`src/rtl/ttl_pin_tester.sv`:
```
// Pin-level checker for 14-pin TTL chip models (7408/7432/7486/7404/7410/7474).
// Define TTL_TESTER_STOP_ON_FAIL_EN to end a test at the first mismatching vector.
module ttl_pin_tester #(
    parameter int unsigned SETTLE = 2
) (
    input  logic        clk,
    input  logic        rst,
    input  logic        start,
    input  logic [2:0]  chip_sel,
    output logic [11:0] drive,
    output logic [11:0] drive_oe,
    input  logic [11:0] sense,
    output logic        busy,
    output logic        done,
    output logic        pass,
    output logic        bad_sel,
    output logic [7:0]  err_count,
    output logic [8:0]  first_fail
);

    typedef enum logic [2:0] {
        S_IDLE,
        S_DRIVE,
        S_SETTLE,
        S_CHECK,
        S_DONE
    } state_t;

    localparam logic [3:0] SETTLE_LAST = 4'(SETTLE - 1);

    state_t      r_state;
    state_t      w_next;
    logic [2:0]  r_sel;
    logic        r_bad;
    logic [8:0]  r_v;
    logic [3:0]  r_cnt;
    logic [11:0] r_drive;
    logic [11:0] r_oe;
    logic [7:0]  r_err;
    logic [8:0]  r_first;

    logic [11:0] w_vec_drive;
    logic [11:0] w_vec_oe;
    logic        w_last;
    logic [3:0]  w_ff;
    logic        w_q;
    logic [11:0] w_expect;
    logic        w_mismatch;

    // Vector index to pin drive; 7474 steps are {CLRn, PREn, CLK, D}, mirrored on both flip-flops.
    always_comb begin
        w_vec_drive = '0;
        w_vec_oe    = '0;
        w_last      = 1'b1;
        w_ff        = 4'b0000;
        case (r_sel)
            3'd0, 3'd1, 3'd2: begin
                w_vec_oe        = 12'hD9B;
                w_vec_drive[0]  = r_v[0];
                w_vec_drive[1]  = r_v[1];
                w_vec_drive[3]  = r_v[2];
                w_vec_drive[4]  = r_v[3];
                w_vec_drive[7]  = r_v[4];
                w_vec_drive[8]  = r_v[5];
                w_vec_drive[10] = r_v[6];
                w_vec_drive[11] = r_v[7];
                w_last          = (r_v == 9'd255);
            end
            3'd3: begin
                w_vec_oe        = 12'hA95;
                w_vec_drive[0]  = r_v[0];
                w_vec_drive[2]  = r_v[1];
                w_vec_drive[4]  = r_v[2];
                w_vec_drive[7]  = r_v[3];
                w_vec_drive[9]  = r_v[4];
                w_vec_drive[11] = r_v[5];
                w_last          = (r_v == 9'd63);
            end
            3'd4: begin
                w_vec_oe         = 12'hB9F;
                w_vec_drive[4:0] = r_v[4:0];
                w_vec_drive[7]   = r_v[5];
                w_vec_drive[8]   = r_v[6];
                w_vec_drive[9]   = r_v[7];
                w_vec_drive[11]  = r_v[8];
                w_last           = (r_v == 9'd511);
            end
            3'd5: begin
                w_vec_oe = 12'hF0F;
                case (r_v[2:0])
                    3'd0:    w_ff = 4'b0100;
                    3'd1:    w_ff = 4'b1000;
                    3'd2:    w_ff = 4'b1100;
                    3'd3:    w_ff = 4'b1110;
                    3'd4:    w_ff = 4'b1101;
                    3'd5:    w_ff = 4'b1111;
                    3'd6:    w_ff = 4'b1110;
                    default: w_ff = 4'b1100;
                endcase
                w_vec_drive[0]  = w_ff[3];
                w_vec_drive[11] = w_ff[3];
                w_vec_drive[3]  = w_ff[2];
                w_vec_drive[8]  = w_ff[2];
                w_vec_drive[2]  = w_ff[1];
                w_vec_drive[9]  = w_ff[1];
                w_vec_drive[1]  = w_ff[0];
                w_vec_drive[10] = w_ff[0];
                w_last          = (r_v == 9'd7);
            end
            default: ;
        endcase
    end

    // Golden outputs computed from the pins actually being driven.
    always_comb begin
        w_expect = '0;
        w_q      = 1'b0;
        case (r_sel)
            3'd0: begin
                w_expect[2] = r_drive[0] & r_drive[1];
                w_expect[5] = r_drive[3] & r_drive[4];
                w_expect[6] = r_drive[7] & r_drive[8];
                w_expect[9] = r_drive[10] & r_drive[11];
            end
            3'd1: begin
                w_expect[2] = r_drive[0] | r_drive[1];
                w_expect[5] = r_drive[3] | r_drive[4];
                w_expect[6] = r_drive[7] | r_drive[8];
                w_expect[9] = r_drive[10] | r_drive[11];
            end
            3'd2: begin
                w_expect[2] = r_drive[0] ^ r_drive[1];
                w_expect[5] = r_drive[3] ^ r_drive[4];
                w_expect[6] = r_drive[7] ^ r_drive[8];
                w_expect[9] = r_drive[10] ^ r_drive[11];
            end
            3'd3: begin
                w_expect[1]  = ~r_drive[0];
                w_expect[3]  = ~r_drive[2];
                w_expect[5]  = ~r_drive[4];
                w_expect[6]  = ~r_drive[7];
                w_expect[8]  = ~r_drive[9];
                w_expect[10] = ~r_drive[11];
            end
            3'd4: begin
                w_expect[10] = ~(r_drive[0] & r_drive[1] & r_drive[11]);
                w_expect[5]  = ~(r_drive[2] & r_drive[3] & r_drive[4]);
                w_expect[6]  = ~(r_drive[7] & r_drive[8] & r_drive[9]);
            end
            3'd5: begin
                w_q         = (r_v[2:0] == 3'd1) || (r_v[2:0] == 3'd2) || (r_v[2:0] >= 3'd5);
                w_expect[4] = w_q;
                w_expect[7] = w_q;
                w_expect[5] = ~w_q;
                w_expect[6] = ~w_q;
            end
            default: ;
        endcase
    end

    assign w_mismatch = |((sense ^ w_expect) & ~r_oe);

    always_ff @(posedge clk or posedge rst) begin
        if (rst) r_state <= S_IDLE;
        else     r_state <= w_next;
    end

    always_comb begin
        w_next = r_state;
        case (r_state)
            S_IDLE, S_DONE: begin
                if (start) w_next = (chip_sel > 3'd5) ? S_DONE : S_DRIVE;
            end
            S_DRIVE:  w_next = S_SETTLE;
            S_SETTLE: begin
                if (r_cnt == SETTLE_LAST) w_next = S_CHECK;
            end
            S_CHECK: begin
`ifdef TTL_TESTER_STOP_ON_FAIL_EN
                if (w_mismatch || w_last) w_next = S_DONE;
                else                      w_next = S_DRIVE;
`else
                if (w_last) w_next = S_DONE;
                else        w_next = S_DRIVE;
`endif
            end
            default: w_next = S_IDLE;
        endcase
    end

    always_ff @(posedge clk or posedge rst) begin
        if (rst) begin
            r_sel   <= '0;
            r_bad   <= 1'b0;
            r_v     <= '0;
            r_cnt   <= '0;
            r_drive <= '0;
            r_oe    <= '0;
            r_err   <= '0;
            r_first <= '1;
        end else begin
            case (r_state)
                S_IDLE, S_DONE: begin
                    if (start) begin
                        r_sel   <= chip_sel;
                        r_bad   <= (chip_sel > 3'd5);
                        r_v     <= '0;
                        r_err   <= '0;
                        r_first <= '1;
                        r_drive <= '0;
                        r_oe    <= '0;
                    end
                end
                S_DRIVE: begin
                    r_drive <= w_vec_drive;
                    r_oe    <= w_vec_oe;
                    r_cnt   <= '0;
                end
                S_SETTLE: r_cnt <= r_cnt + 4'd1;
                S_CHECK: begin
                    // A zero count means no earlier failure; saturation never returns it to zero.
                    if (w_mismatch) begin
                        if (r_err != 8'hFF) r_err <= r_err + 8'd1;
                        if (r_err == '0)    r_first <= r_v;
                    end
                    if (w_next == S_DONE) begin
                        r_drive <= '0;
                        r_oe    <= '0;
                    end else begin
                        r_v <= r_v + 9'd1;
                    end
                end
                default: ;
            endcase
        end
    end

    assign drive      = r_drive;
    assign drive_oe   = r_oe;
    assign busy       = (r_state == S_DRIVE) || (r_state == S_SETTLE) || (r_state == S_CHECK);
    assign done       = (r_state == S_DONE);
    assign pass       = done && !r_bad && (r_err == '0);
    assign bad_sel    = done && r_bad;
    assign err_count  = r_err;
    assign first_fail = r_first;

endmodule

```
`config.mk`:
```
export PLATFORM = asap7
export DESIGN_NAME = ttl_pin_tester
export DESIGN_NICKNAME = d
export VERILOG_FILES = /design/src/rtl/ttl_pin_tester.sv
export SDC_FILE = /design/constraint.sdc
export NUM_CORES = 1
export LEC_CHECK = 0
export ABC_CLOCK_PERIOD_IN_PS = 310
export BUFFER_PORTS_ARGS = -buffer_cell BUFx4_ASAP7_75t_R
export CAP_MARGIN = 40
export CORE_UTILIZATION = 45
export CORNER = BC
export CTS_BUF_LIST = BUFx8_ASAP7_75t_R BUFx16f_ASAP7_75t_R
export DETAILED_ROUTE_END_ITERATION = 7
export PLACE_DENSITY = 0.67
export SKIP_LAST_GASP = 1
export SYNTH_ARGS = -nofsm -noshare
export SYNTH_HDL_FRONTEND = slang
export SYNTH_SLANG_ARGS = --single-unit
```
`constraint.sdc`:
```
# times in ps, capacitances in fF
create_clock -name clk -period 310 [get_ports clk]
set_clock_uncertainty 5 [all_clocks]
set_input_delay 31 -clock clk [delete_from_list [all_inputs] [get_ports clk]]
set_output_delay 31 -clock clk [all_outputs]
set_load 5 [all_outputs]
```
== Yosys cells after proc, flatten, opt, wreduce, memory -nomap -nowiden ==
Index checks and enable logic that the tools add are counted.

* Word-level logic and storage cells: 139
* Register bits after elaboration: 61
* Input port bits: 18

* Equality and inequality tests: 28
* Add/subtract/negate cells: 3
* Bitwise operators: 29
* Reduce and logical (&&, ||, !) cells: 26
* Muxes and demuxes: 42
* Order comparisons: 2

{| class="wikitable"
|+ Operator list
! cell !! number
|-
| case mux 12 bit (3 select lines) || 2
|-
| case mux 12 bit (4 select lines) || 1
|-
| two-way mux 9 bit || 5
|-
| case mux 9 bit (2 select lines) || 2
|-
| two-way mux 12 bit || 2
|-
| two-way mux 8 bit || 3
|-
| case mux 1 bit (3 select lines) || 8
|-
| == test 3 bit (second input constant) || 7
|-
| case mux 4 bit (5 select lines) || 1
|-
| == test 3 x 2 -> 1 bit (second input constant) || 6
|-
| case mux 8 bit (2 select lines) || 1
|-
| AND 12 bit || 1
|-
| two-way mux 3 bit || 4
|-
| inverter 12 bit || 1
|-
| case mux 2 bit (6 select lines) || 1
|-
| case mux 3 bit (4 select lines) || 1
|-
| OR reduction 12 bit || 1
|-
| bitwise XOR 12 x 11 -> 12 bit || 1
|-
| != test 2 bit (second input constant) || 5
|-
| inverter 1 bit || 10
|-
| adder 9 x 1 -> 9 bit (second input constant) || 1
|-
| == test 3 x 1 -> 1 bit (second input constant) || 3
|-
| == test 9 x 3 -> 1 bit (second input constant) || 1
|-
| == test 9 x 6 -> 1 bit (second input constant) || 1
|-
| other kinds (30) || 61
|}

== Longest topological paths before layout ==
Gate-level depths: netlist of run 1.

* Word-level depth: 10
* Depth in mapped cells: 11
* Mapped depth without buffers: 8

== Worst setup path before layout of run 1 ==
Ideal clock, no wire load.

* Kind: reg2reg
* Start: register r_sel[0]
* End: register r_first[4], in the netlist first_fail[4]
* Required time: 290.3 ps
* Stages on the path, launching flop included: 11
* Data arrival time: 250.2 ps
* Slack: 40.1 ps
* Period minus slack after synthesis: 269.9 ps
* Cell sequence: DFFASRHQNx1 BUFx3 AOI211x1 OR4x1 OA211x2 XOR2x2 OA221x2 AO21x1 BUFx2 OR3x1 OA21x2

* Word-level cells in the longest chain between the ends: 7
* Elaborated cells on any way between the ends: 19
* Classes of those cells: eq/ne: 6; mux: 8; bitwise: 2; reduce/logical: 3

{| class="wikitable"
|+ Ends and longest elaborated chain
! element !! RTL line !! source
|-
| start: declaration || 33 || <nowiki>logic [2:0] r_sel;</nowiki>
|-
| start signal: assignment || 205 || <nowiki>r_sel <= chip_sel;</nowiki>
|-
| == test 3 bit, or another cell as far along || n/a ||
|-
| case mux 2 bit (6 select lines), or another cell as far along || 118 || <nowiki>case (r_sel)</nowiki>
|-
| bitwise XOR 12 x 11 -> 12 bit (*) || 161 || <nowiki>assign w_mismatch = |((sense ^ w_expect) & ~r_oe);</nowiki>
|-
| AND 12 bit (*) || 161 ||
|-
| OR reduction 12 bit (*) || 161 ||
|-
| != test 2 bit (no source line) (*) || n/a ||
|-
| AND reduction 4 bit (no source line) (*) || n/a ||
|-
| end signal: assignment || 224 || <nowiki>if (r_err == '0) r_first <= r_v;</nowiki>
|-
| end: declaration || 40 || <nowiki>logic [8:0] r_first;</nowiki>
|}

Every way passes the cells marked *; elsewhere a longest branch is shown, timed or not.
A chain may end at the register's enable or synchronous reset.

== Final worst setup path of run 1 ==
* Start: register r_sel[1]
* End: register r_err[6], in the netlist err_count[6]

* Word-level cells in the longest chain between the ends: 7
* Elaborated cells on any way between the ends: 19
* Classes of those cells: eq/ne: 6; mux: 8; bitwise: 2; reduce/logical: 3

{| class="wikitable"
|+ Ends and longest elaborated chain
! element !! RTL line !! source
|-
| == test 3 bit, or another cell as far along || n/a ||
|-
| case mux 2 bit (6 select lines), or another cell as far along || 118 ||
|-
| bitwise XOR 12 x 11 -> 12 bit (*) || 161 ||
|-
| AND 12 bit (*) || 161 ||
|-
| OR reduction 12 bit (*) || 161 ||
|-
| != test 2 bit (no source line) (*) || n/a ||
|-
| AND reduction 4 bit (no source line) (*) || n/a ||
|-
| end signal: assignment || 223 || <nowiki>if (r_err != 8'hFF) r_err <= r_err + 8'd1;</nowiki>
|-
| end: declaration || 39 || <nowiki>logic [7:0] r_err;</nowiki>
|}

Marks and branches as above.

==> results of run 1 <==
[metrics by stage]
| step | area [µm²] | hold WS [ps] | setup WS [ps] | power (µW) | cells |
|---|---|---|---|---|---|
| after floorplan | 54.3 | 30.9 | 40.1 | 311 | 450 |
| after CTS | 62.1 | 7.49 | 18.4 | 512 | 576 |
| after detailed placement | 61.0 | 33.8 | 19.9 | 353 | 569 |
| final | 62.1 | 7.30 | 17.3 | 510 | 576 |
| after global routing | 62.1 | 5.90 | 7.72 | 525 | 576 |
| after global placement | 61.0 | 33.5 | 21.1 | 351 | 569 |
[power by group]
group	total (µW)	internal [µW]	switching [µW]	leakage, µW
combinational	146	73.6	71.9	0.0319
sequential	202	185	16.9	0.00556
clock	163	76.9	85.6	0.000859
[state kept, by name (all words and copies together) (netlist names)]
register / flops
r_state: 3
err_count: 8
r_bad: 1
r_cnt: 4
drive: 10
r_sel: 3
first_fail: 9
r_v: 9
drive_oe: 5
[metal layers]
layer	wire [µm]	track usage	vias up
M1	-	-	1482
M3	563	0.173	231
M7	0	0	-
M6	0	0	0
M2	433	0.192	2234
M5	23	0.0161	0
M4	88	0.0188	39
[cells by family (layout without fill, tap and decap cells)]
group,after synthesis,in the layout,share of synthesized area
other,2,56,0.00169
buffers and inverters,93,141,0.104
AOI/OAI and AO/OA,119,119,0.262
xor gates and xnor gates,13,13,0.0404
DFF,52,52,0.380
and+or+nand+nor,117,117,0.212
[final cells by class]
class	count	area share
multi-input cells	249	0.430
flip-flops and latches	52	0.318
repair buffers	73	0.117
inverters	61	0.0432
tie cells	56	0.0395
well taps	78	0.0366
clock buffers	5	0.0141
clock inverters	2	0.00235
[worst max-delay path, delay by kind of cell (launching register included)]
family          cells  cell delay [ps]
compound gates      3               77
flops               1               68
buf+inv             1               21
simple gates        4              106
[cells in the final DEF (no fill, tap or decap), types with 2 or more instances in the layout]
cell         count
OR3x1           24
OA21x2          31
INVx3            2
BUFx8            5
AO22x1           2
AND2x2          18
OAI21x1         17
BUFx3           15
XNOR2x2          8
AOI21x1          5
XOR2x2           4
NAND2x1         15
AO21x1          29
OR4x2            2
OR2x2            8
OA211x2          8
AND4x1           5
OR3x2            2
AND3x1          21
AO221x1          2
NOR2x1           9
AOI211x1         2
INVx1           60
TIELOx1          4
TIEHIx1         52
BUFx4           58
AOI22x1          4
OR4x1            7
DFFASRHQNx1     52
OAI22x1         13
[worst max-delay path by stage]
stage | startpoint | end | slack, ps | cells after the start
5_1_grt | r_sel[1] | err_count[6] | 8 | 8
3_5_place_dp | r_sel[1] | err_count[3] | 20 | 8
2_1_floorplan | r_sel[0] | first_fail[4] | 40 | 10
6_report | r_sel[1] | err_count[6] | 17 | 8
3_3_place_gp | r_sel[1] | err_count[4] | 21 | 8
4_1_cts | r_sel[1] | err_count[6] | 18 | 8
==> results.toml, run 1 <==
[floorplanning]
die_h_um = 12.7
dieArea_um2 = 162
placementRows = 39
die_w_um = 12.7
coreArea_um2 = 113
io_pins = 63
initial_core_util = 0.461

[yosys]
ys_top_cells_by_area = "DFFASRHQNx1, OA21x2, INVx1"
ys_types = 44
ys.flop_type = "DFFASRHQNx1"
ys_seq_elements = 52
yosysSeqAreaShare = 0.380
netlist_area_um2 = 51.9
yosys-top-cells-count = "INVx1, DFFASRHQNx1, OA21x2"
synthArstFlopShare = 1.00
synth.most_common_cell = "INVx1"
yosys_warnings = 1
netlist.area_leader.share = 0.380
syn_area_per_cell_um2 = 0.131
synth_top_area_cell = "DFFASRHQNx1"
netlist_instances = 396

[detailed_routing]
antenna_left = 0
first_iter_violations = 109
routed_wl_um = 1110
routedWlPerCell_um = 1.92
via_count = 3986
vias_per_cell = 6.92
drcViolationCount = 0
dr.pass1.iters = 4

[clocking]
cts_tree = "done"
post-cts-setup-buffers = 0
clk_pin_slew_ps = 15
cts_buffer_depth = 2
ctsHoldBuffers = 0
cts.sinks = 52
cts_buffers = 5
cts-resized-gates = 0
root_buffer = "BUFx8"
cts-htree-levels = 2
clkLatencyLatePin_ps = 38

[timing]
fmax_ghz = 3.42
maxSlewViolCount = 0
max_slew_margin = 0.543
tightest_slew_ps = 146
rsz0062_at_grt = "false"
hold_violations = 0
finalCritPeriodShare = 0.944
tns_ps = 0
setup-violations-final = 0
period_minus_slack_ps = 293

[hold_path]
hold_class = "input port to flip-flop"
min_path_cells = 2
worstHoldStart = "chip_sel[0]"
whs_endpoint = "r_sel[0]"

[layout]
nNetsFinal = 516
drive_above_1_share = 0.341
fill_cells = 684
area_delta_synth_final_pct = 19.6
fin_util = 0.551
area.sequential_um2 = 19.7
multi_input_area_um2 = 26.7
diodes = 0

[global_route]
track_usage = 0.0823
grt_max_degree = 20
overflow = 0
grt_pass1_vias = 3662
grt_pass1_wl_um = 1750

[critical_path]
end_kind = "flip-flop"
r2r_cells = 8
required_ps = 330
cp_data_arrival_time_ps = 313
cpMaxStageDelayCell = "DFFASRHQNx1"
worstPathMaxFanout = 10
cp-start-kind = "flip-flop"
r2r-end = "err_count[6]"
slowest_delay_ps = 68
crit_type = "flip-flop to flip-flop"
r2r_slack_ps = 17
reg2reg_from = "r_sel[1]"
cp_cell_sequence = "NOR2x1, AND3x1, OR4x1, OA211x2, AND4x1, AO21x1, INVx2, OA21x2"

[job]
max_cap_viol_count = 0

[placement]
port_buffers = 58
gp_congestion = 0.594
dp_hpwl_um = 864

[power_and_ir_drop]
leakagePower_uw = 0.0383
vdd_drop_max_v = 0.00262
power.density_nw_per_um2 = 8220

[run_status]
status = "completed"
No activity file was read; power rests on OpenSTA's default activity.
==> run 2, diff against run 1 <==
--- a/config.mk
+++ b/config.mk
@@ -6,7 +6,7 @@
 export NUM_CORES = 1
 export LEC_CHECK = 0
 export ABC_CLOCK_PERIOD_IN_PS = 310
-export BUFFER_PORTS_ARGS = -buffer_cell BUFx4_ASAP7_75t_R
+export BUFFER_PORTS_ARGS = -buffer_cell BUFx3_ASAP7_75t_R
 export CAP_MARGIN = 40
 export CORE_UTILIZATION = 45
 export CORNER = BC
==> results.toml, run 2 (synthesized netlist as in run 1, its figures left out) <==
[power_and_ir_drop]
clockPowerShare = 0.335
seq_power_share = 0.393
power.density_nw_per_um2 = 8390
intPower_uw = 335
leakagePower_uw = 0.0380
combPwrFrac = 0.273
switchingPower_uw = 182
vdd_drop_max_v = 0.00307
netSwitchingFraction = 0.353

[global_route]
grt_pass1_vias = 3614
grt_pass1_wl_um = 1750
overflow = 0
grt_max_degree = 28
track_usage = 0.0812

[timing]
period_minus_slack_ps = 297
tightest_slew_ps = 150
fmax_ghz = 3.37
setup-violations-final = 0
maxSlewViolCount = 0
finalCritPeriodShare = 0.958
rsz0062_at_grt = "false"
hold_violations = 0
max_slew_margin = 0.532
tns_ps = 0
timing.hold.ws_ps = 1.96

[detailed_routing]
via_count = 3861
dr.pass1.iters = 4
first_iter_violations = 79
routed_wl_um = 1080
routedWlPerCell_um = 1.86
antenna_left = 0
vias_per_cell = 6.66
drcViolationCount = 0

[clocking]
root_buffer = "BUFx8"
cts_tree = "done"
cts.sinks = 52
clkLatencyLatePin_ps = 39
post-cts-setup-buffers = 0
cts_buffers = 5
clk_pin_slew_ps = 15
cts-htree-levels = 2
cts_buffer_depth = 2

[critical_path]
required_ps = 331
crit_type = "flip-flop to flip-flop"
setup.worst_path.start = "r_sel[0]"
cp_data_arrival_time_ps = 318
cp-endpoint = "err_count[4]"
r2r_cells = 8
r2r-end = "err_count[4]"
r2r_slack_ps = 13
worstPathMaxFanout = 11
end_kind = "flip-flop"
slowest_delay_ps = 70
cp-start-kind = "flip-flop"
cpMaxStageDelayCell = "DFFASRHQNx1"
reg2reg_from = "r_sel[0]"
cp_cell_sequence = "NOR2x1, AND3x1, OR4x1, OA211x2, AND4x1, AO21x1, INVx2, OA21x2"

[floorplanning]
dieArea_um2 = 162
initial_core_util = 0.461
io_pins = 63
placementRows = 39
die_h_um = 12.7
coreArea_um2 = 113
die_w_um = 12.7

[layout]
drive_above_1_share = 0.347
nNetsFinal = 519
diodes = 0
fill_cells = 663
final_common_cell = "BUFx3"
layout_common_cells = "BUFx3, INVx1, DFFASRHQNx1, TIEHIx1, OA21x2"
largest_reg_flops = 10
area_delta_synth_final_pct = 18.7

[placement]
port_buffers = 58
dp_hpwl_um = 857
gp_congestion = 0.598

[run_status]
status = "completed"

[hold_path]
hold_class = "input port to flip-flop"

[job]
max_cap_viol_count = 0
run 2: cell types whose count changed in the layout (fill, tap and decap cells not counted):
cell / delta
BUFx3: +60
BUFx4: -58
INVx5: +2
BUFx2: +1
INVx3: -1
run 2: stage by stage:
stage                util  worst slack (ps)  area [µm²]  power [µW]  cells
CTS                 0.546              16.5        61.5         519    579
global placement    0.536              20.8        60.4         347    571
detailed placement  0.536              18.8        60.4         349    571
floorplan               -              40.1        54.3         311    450
finish              0.547              13.1        61.6         517    580
global route        0.547              4.12        61.6         533    580
run 2: power by group through the flow:
stage	sequential (µW)	clock (µW)	combinational, µW
2_1_floorplan	205	0	106
3_3_place_gp	207	0	140
3_5_place_dp	207	0	141
4_1_cts	203	175	141
5_1_grt	204	183	146
6_report	203	173	141
run 2: layer usage:
metal / global-route usage / wire length [µm]
M3: 0.169 / 548
M4: 0.0229 / 82
M2: 0.184 / 419
M5: 0.0204 / 31
M6: 0 / 0
M7: 0 / 0
run 2: worst min path at each step:
stage / startpoint / end / slack (ps) / depth (start not counted)
3_3_place_gp: drive_oe[7] / drive_oe[7] / 34 / 1
4_1_cts: chip_sel[0] / r_sel[0] / 0.5 / 2
2_1_floorplan: chip_sel[0] / r_sel[0] / 31 / 1
5_1_grt: chip_sel[1] / r_sel[1] / 0.7 / 2
6_report: chip_sel[2] / r_sel[2] / 2 / 2
3_5_place_dp: drive_oe[7] / drive_oe[7] / 33 / 1
run 2: final cells by class:
cell class,count,area (µm²),area share
Tie cell,56,2.45,0.0398
Inverter,61,2.68,0.0436
Clock buffer,5,0.875,0.0142
Multi-Input combinational cell,249,26.7,0.433
Clock inverter,3,0.277,0.00450
Tap cell,78,2.27,0.0369
Sequential cell,52,19.7,0.320
Timing Repair Buffer,76,6.63,0.108
run 2: repair_timing:
action                                 CTS  global route
hold buffers                             0             1
gates resized for setup                  0             0
endpoints found under the hold margin    0             1
setup endpoints to repair                0             0
run 2: worst max-delay path: cells and delay by family (launching register included):
kind	cells	cell delay, ps
and+or+nand+nor	4	108
AOI/OAI and AO/OA	3	77
DFF	1	70
buffers and inverters	1	20
==> run 3, diff against run 2 <==
--- a/config.mk
+++ b/config.mk
@@ -8,6 +8,7 @@
 export ABC_CLOCK_PERIOD_IN_PS = 310
 export BUFFER_PORTS_ARGS = -buffer_cell BUFx3_ASAP7_75t_R
 export CAP_MARGIN = 40
+export CORE_ASPECT_RATIO = 0.5
 export CORE_UTILIZATION = 45
 export CORNER = BC
 export CTS_BUF_LIST = BUFx8_ASAP7_75t_R BUFx16f_ASAP7_75t_R
==> results.toml, run 3 (synthesized netlist as in run 1, its figures left out) <==
[run_status]
status = "completed"

[detailed_routing]
m2_length_um = 485
via_count = 3947
m4_length_um = 110
routed_wl_um = 1110
dr.pass1.iters = 4
drcViolationCount = 0
wl_m3_um = 487
first_iter_violations = 89
antenna_left = 0
vias_per_cell = 7.15
routedWlPerCell_um = 2.02

[clocking]
cts_buffer_depth = 2
root_buffer = "BUFx8"
clkLatencyLatePin_ps = 39
cts_tree = "done"
cts.sinks = 52
cts-htree-levels = 2
cts_buffers = 5
post-cts-setup-buffers = 0
clk_pin_slew_ps = 13
ctsHoldBuffers = 0
cts-resized-gates = 0

[layout]
diodes = 0
drive_above_1_share = 0.339
stdcell_area_um2 = 60.5
area_delta_synth_final_pct = 16.5
nNetsFinal = 516
layout_common_cells = "BUFx3, INVx1, DFFASRHQNx1, TIEHIx1, OA21x2"
fin_cells = 552
final_common_cell = "BUFx3"
largest_reg_flops = 10

[timing]
fin_ws_ps = 21.9
fmax_ghz = 3.47
max_slew_margin = 0.487
tightest_slew_ps = 164
rsz0062_at_grt = "false"
setup-violations-final = 0
finalCritPeriodShare = 0.929
period_minus_slack_ps = 288
tns_ps = 0
timing.hold.ws_ps = 2.79
maxSlewViolCount = 0
hold_violations = 0

[placement]
pre_cts_ws_ps = 26.1
dp_cells = 545
placed_cell_area_um2 = 59.5
dp_hpwl_um = 858
port_buffers = 58
gp_congestion = 0.579

[critical_path]
cp_cell_sequence = "BUFx3, NAND2x1, OA211x2, AO22x1, OR4x1, AND4x1, AO21x1, INVx2, OA21x2"
required_ps = 330
r2r_cells = 9
cp-start-kind = "flip-flop"
cpMaxStageDelayCell = "DFFASRHQNx1"
slowest_delay_ps = 61
end_kind = "flip-flop"
r2r_slack_ps = 22
worstPathMaxFanout = 8
cp_data_arrival_time_ps = 308
crit_type = "flip-flop to flip-flop"

[floorplanning]
placementRows = 27
dieArea_um2 = 165
die_w_um = 17.2
coreArea_um2 = 110
initial_core_util = 0.471
io_pins = 63
die_h_um = 9.59

[power_and_ir_drop]
intPower_uw = 329
switchingPower_uw = 171
netSwitchingFraction = 0.342
combPwrFrac = 0.281
power.density_nw_per_um2 = 8270
seq_power_share = 0.406
leakagePower_uw = 0.0375
vdd_drop_max_v = 0.00313
clockPowerShare = 0.313

[hold_path]
hold_class = "input port to flip-flop"
min_path_cells = 2

[global_route]
grt_pass1_wl_um = 1740
track_usage = 0.0828
overflow = 0
grt_max_degree = 25
grt_pass1_vias = 3518

[job]
max_cap_viol_count = 0
[run 3: cell count changes in the layout (fill, tap and decap cells not counted)]
cell and change:
BUFx2 -1, BUFx3 -2, INVx1 +1, INVx2 +1, INVx3 -1, INVx5 -2
[run 3: critical path: cells and delay by family (launching register included)]
| kind | cells | cell delay (ps) |
|---|---|---|
| AO/OA/AOI/OAI | 4 | 104 |
| buffers and inverters | 2 | 47 |
| flip-flops | 1 | 61 |
| AND/OR/NAND/NOR | 3 | 55 |
[run 3: cell type report]
class                   count  area (µm²)
fillers                   624        49.7
multi-input cells         249        26.7
flip-flops and latches     52        19.7
repair buffers             73        6.39
inverters                  61        2.68
tie cells                  56        2.45
well taps                  54        1.57
clock buffers               5       0.875
clock inverters             2       0.102
[run 3: metal layers]
layer / GRT usage / vias up / share of wire
M7: 0 / - / 0
M6: 0 / 0 / 0
M5: 0.0210 / 0 / 0.026
M4: 0.0218 / 35 / 0.099
M3: 0.150 / 230 / 0.44
M2: 0.212 / 2200 / 0.44
M1: - / 1482 / -
[run 3: worst paths after layout]
path | startpoint | to
max | r_sel[1] | err_count[1]
min | chip_sel[0] | r_sel[0]
max reg2reg | r_sel[1] | err_count[1]
min reg2reg | drive_oe[8] | drive_oe[8]
max in group asynchronous | rst | drive[0]
min in group asynchronous | rst | r_v[1]
[run 3: power groups by stage]
stage | registers, µW | clock network [µW] | logic, µW
after floorplan | 205 | 0 | 106
after global placement | 207 | 0 | 140
after detailed placement | 207 | 0 | 141
after CTS | 203 | 158 | 141
after global routing | 205 | 165 | 146
final | 203 | 157 | 141
[run 3: metrics by stage]
step | util | total power (µW)
2_1_floorplan | - | 311
3_3_place_gp | 0.540 | 347
3_5_place_dp | 0.540 | 348
4_1_cts | 0.549 | 502
5_1_grt | 0.549 | 515
6_report | 0.549 | 500
